`src/rtl/wb_mailbox.sv`:
```
// Wishbone classic slave mailbox: host-to-local TX FIFO, local-to-host RX FIFO,
// status/control registers and a registered level interrupt.
module wb_mailbox #(
    parameter int unsigned DATA_WIDTH = 16,
    parameter int unsigned DEPTH_LOG2 = 3
) (
    input  logic                  clk,
    input  logic                  rst,
    input  logic                  strobe,
    input  logic                  write,
    input  logic                  cycle,
    output logic                  ack,
    input  logic [3:0]            addr,
    input  logic [DATA_WIDTH-1:0] wrData,
    output logic [DATA_WIDTH-1:0] rdData,
    output logic [DATA_WIDTH-1:0] tx_data,
    output logic                  tx_valid,
    input  logic                  tx_ready,
    input  logic [DATA_WIDTH-1:0] rx_data,
    input  logic                  rx_valid,
    output logic                  rx_ready,
    output logic                  irq
);
    localparam int unsigned DEPTH = 1 << DEPTH_LOG2;
    localparam int unsigned CW    = DEPTH_LOG2 + 1;

    localparam logic [3:0] ADDR_TXDATA  = 4'h0;
    localparam logic [3:0] ADDR_RXDATA  = 4'h1;
    localparam logic [3:0] ADDR_STATUS  = 4'h2;
    localparam logic [3:0] ADDR_CONTROL = 4'h3;

    logic [DATA_WIDTH-1:0] tx_mem [DEPTH];
    logic [DATA_WIDTH-1:0] rx_mem [DEPTH];

    logic [DEPTH_LOG2-1:0] tx_wp_q, tx_wp_d, tx_rp_q, tx_rp_d;
    logic [DEPTH_LOG2-1:0] rx_wp_q, rx_wp_d, rx_rp_q, rx_rp_d;
    logic [CW-1:0]         tx_cnt_q, tx_cnt_d, rx_cnt_q, rx_cnt_d;
    logic                  ack_q, ack_d;
    logic [DATA_WIDTH-1:0] rd_q, rd_d;
    logic                  ovf_q, ovf_d, unf_q, unf_d;
    logic                  irq_en_q, irq_en_d, irq_q, irq_d;

    logic req, bus_wr, bus_rd, ctrl_wr;
    logic tx_full, tx_empty, rx_full, rx_empty;
    logic tx_flush, rx_flush, tx_pop, tx_push_req, tx_push, ovf_set;
    logic rx_push, rx_rd, rx_pop, unf_set;
    logic [DATA_WIDTH-1:0] rx_head, status;

    always_comb begin
        req      = cycle & strobe & ~ack_q;
        bus_wr   = req & write;
        bus_rd   = req & ~write;
        ctrl_wr  = bus_wr & (addr == ADDR_CONTROL);

        tx_full  = (tx_cnt_q == CW'(DEPTH));
        tx_empty = (tx_cnt_q == '0);
        rx_full  = (rx_cnt_q == CW'(DEPTH));
        rx_empty = (rx_cnt_q == '0);

        tx_flush = ctrl_wr & wrData[0];
        rx_flush = ctrl_wr & wrData[1];

        // A local pop in the same cycle frees the slot a full-FIFO bus push needs.
        tx_pop      = ~tx_empty & tx_ready;
        tx_push_req = bus_wr & (addr == ADDR_TXDATA);
        tx_push     = tx_push_req & (~tx_full | tx_pop);
        ovf_set     = tx_push_req & tx_full & ~tx_pop;

        rx_push = rx_valid & ~rx_full;
        rx_rd   = bus_rd & (addr == ADDR_RXDATA);
        rx_pop  = rx_rd & ~rx_empty;
        unf_set = rx_rd & rx_empty;

        rx_head = rx_empty ? '0 : rx_mem[rx_rp_q];

        status        = '0;
        status[0]     = tx_full;
        status[1]     = tx_empty;
        status[2]     = rx_full;
        status[3]     = rx_empty;
        status[4]     = ovf_q;
        status[5]     = unf_q;
        status[11:8]  = 4'(rx_cnt_q);
        status[15:12] = 4'(tx_cnt_q);
    end

    always_comb begin
        tx_wp_d  = tx_wp_q;
        tx_rp_d  = tx_rp_q;
        tx_cnt_d = tx_cnt_q;
        if (tx_flush) begin
            tx_wp_d  = '0;
            tx_rp_d  = '0;
            tx_cnt_d = '0;
        end else begin
            if (tx_push) tx_wp_d = tx_wp_q + DEPTH_LOG2'(1);
            if (tx_pop)  tx_rp_d = tx_rp_q + DEPTH_LOG2'(1);
            tx_cnt_d = tx_cnt_q + CW'(tx_push) - CW'(tx_pop);
        end

        rx_wp_d  = rx_wp_q;
        rx_rp_d  = rx_rp_q;
        rx_cnt_d = rx_cnt_q;
        if (rx_flush) begin
            rx_wp_d  = '0;
            rx_rp_d  = '0;
            rx_cnt_d = '0;
        end else begin
            if (rx_push) rx_wp_d = rx_wp_q + DEPTH_LOG2'(1);
            if (rx_pop)  rx_rp_d = rx_rp_q + DEPTH_LOG2'(1);
            rx_cnt_d = rx_cnt_q + CW'(rx_push) - CW'(rx_pop);
        end

        ovf_d    = ovf_set | (ovf_q & ~(ctrl_wr & wrData[4]));
        unf_d    = unf_set | (unf_q & ~(ctrl_wr & wrData[5]));
        irq_en_d = ctrl_wr ? wrData[8] : irq_en_q;
        irq_d    = irq_en_d & ((rx_cnt_d != '0) | ovf_d | unf_d);

        ack_d = req;
        rd_d  = '0;
        if (bus_rd) begin
            case (addr)
                ADDR_RXDATA:  rd_d    = rx_head;
                ADDR_STATUS:  rd_d    = status;
                ADDR_CONTROL: rd_d[8] = irq_en_q;
                default:      rd_d    = '0;
            endcase
        end
    end

    always_ff @(posedge clk) begin
        if (tx_push && !tx_flush) tx_mem[tx_wp_q] <= wrData;
        if (rx_push && !rx_flush) rx_mem[rx_wp_q] <= rx_data;
    end

    always_ff @(posedge clk or negedge rst) begin
        if (!rst) begin
            tx_wp_q  <= '0;
            tx_rp_q  <= '0;
            tx_cnt_q <= '0;
            rx_wp_q  <= '0;
            rx_rp_q  <= '0;
            rx_cnt_q <= '0;
            ack_q    <= 1'b0;
            rd_q     <= '0;
            ovf_q    <= 1'b0;
            unf_q    <= 1'b0;
            irq_en_q <= 1'b0;
            irq_q    <= 1'b0;
        end else begin
            tx_wp_q  <= tx_wp_d;
            tx_rp_q  <= tx_rp_d;
            tx_cnt_q <= tx_cnt_d;
            rx_wp_q  <= rx_wp_d;
            rx_rp_q  <= rx_rp_d;
            rx_cnt_q <= rx_cnt_d;
            ack_q    <= ack_d;
            rd_q     <= rd_d;
            ovf_q    <= ovf_d;
            unf_q    <= unf_d;
            irq_en_q <= irq_en_d;
            irq_q    <= irq_d;
        end
    end

    assign ack      = ack_q;
    assign rdData   = rd_q;
    assign irq      = irq_q;
    assign tx_valid = ~tx_empty;
    assign tx_data  = tx_empty ? '0 : tx_mem[tx_rp_q];
    assign rx_ready = ~rx_full;

endmodule

```
`config.mk`:
```
export PLATFORM = asap7
export DESIGN_NAME = wb_mailbox
export DESIGN_NICKNAME = d
export VERILOG_FILES = /design/src/rtl/wb_mailbox.sv
export SDC_FILE = /design/constraint.sdc
export NUM_CORES = 1
export LEC_CHECK = 0
export BUFFER_PORTS_ARGS = -buffer_cell BUFx2_ASAP7_75t_R
export CAP_MARGIN = 20
export CORE_ASPECT_RATIO = 0.9
export CORE_MARGIN = 1
export CORE_UTILIZATION = 27
export CORNER = BC
export CTS_CLUSTER_SIZE = 8
export DETAILED_ROUTE_END_ITERATION = 8
export PLACE_DENSITY = 0.54
export REMOVE_ABC_BUFFERS = 1
export SLEW_MARGIN = 20
export SYNTH_ARGS = -nofsm -noshare
export SYNTH_HDL_FRONTEND = slang
export SYNTH_SLANG_ARGS = --single-unit
```
`constraint.sdc`:
```
# times in ps, capacitances in fF
create_clock -name clk -period 242 [get_ports clk]
set_input_delay 24.2 -clock clk [delete_from_list [all_inputs] [get_ports clk]]
set_output_delay 24.2 -clock clk [all_outputs]
set_load 2 [all_outputs]
```
==> impl_results.md <==
* Outcome: finished, violations left
* Violated checks: negative setup slack
* Num Clock Sinks at 297
* Worst Tran Pin Value at 122 ps
* M3 routed WL at 2250 um
* Slew Viols, Final at 0
* Register bit total from synthesis at 297
* Pleak at 0.165 uW
* Synth top area share at 36.2%
* Largest area contributor in the netlist: DFFHQNx1
* Global-route usage over all layers at 6.40%
* Cells after synthesis at 1602
* Clk Latency, worst-skew pair at 71 ps
* Avg Inst Size Synth at 0.129 um^2
* Critical-path top delay cell: DFFASRHQNx1
* Die W at 31.1 um
* H-tree depth at 2
* Routed WL per cell at 2.29 um
* RSZ-0062 raised after global routing: yes
* Gpl congestion at 0.528
* Count leader, synth: NAND2x1
* Detailed-route via count at 14.7k
* Number of buffers and inverters on the critical path at 3
* CTS tree: built
* Share of post-route cells with drive strength above 1 at 41.0%
* WS Path Type: register to output pin
* First-pass GRT wire length at 7140 um
* Largest net degree at the start of global routing at 41
* Number of diodes at 0
* Register area share after synthesis at 43.7%
* ANT nets after route at 0
* Synth cell types at 40
* Worst Hold Class: input pin to register
* Tcrit/Tclk final at 116%
* Final hold violation count at 0
* Chip height at 28.2 um
* Vias in the first global route at 13.1k
* Pwr Density at 36400 mW/mm^2
* Root Driver: BUFx8
* # IOs at 79
* Crit path arrival time at 256 ps
* WL final at 4830 um
* Port bufs at 78
* Core Rows at 96
* Core area at 754 um^2
* Crit end category: output pin
* Fmax at 3570 MHz
* Nets at 1896
* Total of max-cap violations at 0
* Die area at 879 um^2
* Detailed placer's ending HPWL at 2980 um
* Max stage delay on crit path at 41 ps
* Final WS setup at -38.3 ps
* Starting Density at 27.3%
* CTS buffer count at 43
* Max transition margin at 61.9%
* Cell count after placement at 1922
* Crit-path max FO at 40
* DR WL M4 at 374 um
* CP required at 218 ps
* Gr ovfl total at 0
* Detailed-route DRC error count at 0
* Final Skew at 7.11 ps
* Layout Utilization at 32.6%
* Synth cell count leaders: NAND2x1 (326), DFFHQNx1 (256), OA21x2 (228)
* Post-Layout Cell Count at 2109
* Fill cells at 3469
* CTS Buffer Depth at 3
* Maximum vdd ir drop at 0.0101 V
* Syn. warnings at 1
* Final setup vio count at 17
* Top post-synthesis cells by area: DFFHQNx1 (36%), NAND2x1 (14%), OA21x2 (11%)
* Post-synth top flop: DFFHQNx1
* Family with the most delay on the worst path: buffers and inverters
* Area growth from synthesis to layout at 19.3%
* Vias/cell at 6.97
* Clk slew on worst S/H paths at 8 ps
* Worst setup SP type: register
* Async SR Flop Fraction at 13.8%
* Cells along the critical path: BUFx6f > BUFx24 > NAND2x1 > OA211x2 > OR3x1 > AND3x1 > BUFx2
* Pre-antenna DRT Iters at 4
* Starting DRT DRC Count at 285
* DRT M2 WL at 2090 um
* Synth Cell Area at 206 um^2
* Time the worst path needs with I/O delays and setup at 280 ps
-- layout make-up --
class                           instances  area, um^2  share of cell area [%]
Sequential cell                       297        90.2                    36.7
Tap cell                              241        7.03                    2.86
Timing Repair Buffer                  278        24.6                    10.0
Multi-Input combinational cell       1019        99.8                    40.6
Tie cell                               41        1.79                   0.729
Clock inverter                          3       0.627                   0.255
Inverter                              171        7.49                    3.05
Clock buffer                           59        14.5                    5.88
-- power by group --
group          internal (uW)  leakage (uW)  switching, uW
registers               2650        0.0397            370
logic                   1900         0.111           1500
clock network           1650        0.0145            869
total                   6210         0.165           2740
-- worst reg2reg max path, delay by kind of cell, from the launching register on --
family                   cells  stage delay, ps
AND/OR/NAND/NOR              3              78
flip-flops                   1              49
AO/OA/AOI/OAI                4              71
adder cells (fa/ha/maj)      1              40
-- metrics by stage --
step	hold WS, ps	power, uW	cell area, um^2	setup TNS, ps	worst slack (ps)
after detailed placement	44.0	6230	220	-4.62	-4.62
final	2.64	8950	246	-464	-38.3
after global routing	0.198	9230	246	-595	-42.6
after floorplan	7.30	5600	199	-10987	-217
after CTS	0.312	8960	244	-427	-28.8
after global placement	44.3	6220	220	-4.51	-4.51
-- layout by cell type, fill, tap and decap left out, drive strengths merged, types with 2 or more instances in the layout --
master	n
BUF	337
NAND2	326
DFFHQN	256
OA21	228
INV	173
OA211	128
OR3	84
AO21	75
NOR2	61
AND3	46
DFFASRHQN	41
TIEHI	41
AND2	18
XNOR2	8
NAND3	6
OAI21	5
OR5	5
OR2	4
XOR2	4
AND4	4
AND5	3
NOR3	3
OR4	3
AOI21	2
FA	2
-- final timing paths --
kind / slack (ps) / depth (start not counted) / start / to
worst max register to register: -5 / 8 / rx_cnt_q[1] / irq
min in group asynchronous: 4 / 4 / rst / rx_rp_q[2]
worst max-delay path: -38 / 7 / tx_rp_q[0] / tx_data[13]
max in group asynchronous: 176 / 5 / rst / irq
worst min-delay path: 3 / 4 / wrData[7] / tx_mem[4][7]
worst min register to register: 45 / 2 / rx_mem[7][3] / rx_mem[7][3]
-- cell families (layout without fill, tap and decap cells) --
group	Yosys count	in the layout	synth area share [%]
compound gates	442	442	22.5
xor+xnor	12	12	0.940
fa+ha+maj	2	2	0.198
buf+inv	285	511	8.10
flops	297	297	43.7
other cells	1	41	0.0212
simple gates	563	563	24.5
-- layer usage --
layer	vias up	track usage, %	share of wire (%)
M7	-	0	0
M6	0	0	0
M5	2	1.19	2.4
M4	100	1.46	7.7
M3	662	12.5	47
M2	8191	16.0	43
M1	5739	-	-
-- sequential cells by signal, indices dropped and copies added, names as in the netlist --
| name | flops |
|---|---|
| rdData | 16 |
| tx_rp_q | 3 |
| irq_en_q | 1 |
| rx_cnt_q | 4 |
| tx_wp_q | 3 |
| irq | 1 |
| rx_rp_q | 3 |
| tx_cnt_q | 4 |
| rx_wp_q | 3 |
| tx_mem | 128 |
| ack | 1 |
| rx_mem | 128 |
| unf_q | 1 |
| ovf_q | 1 |
-- timing repair --
item,in CTS,in global routing
gates resized for setup,11,27
endpoints found under the setup margin,18,46
gates cloned,5,3
setup buffers,8,2
pin swaps,4,9
hold buffers,106,1
hold endpoints to repair,304,5
(Power assumes the default switching activity.)
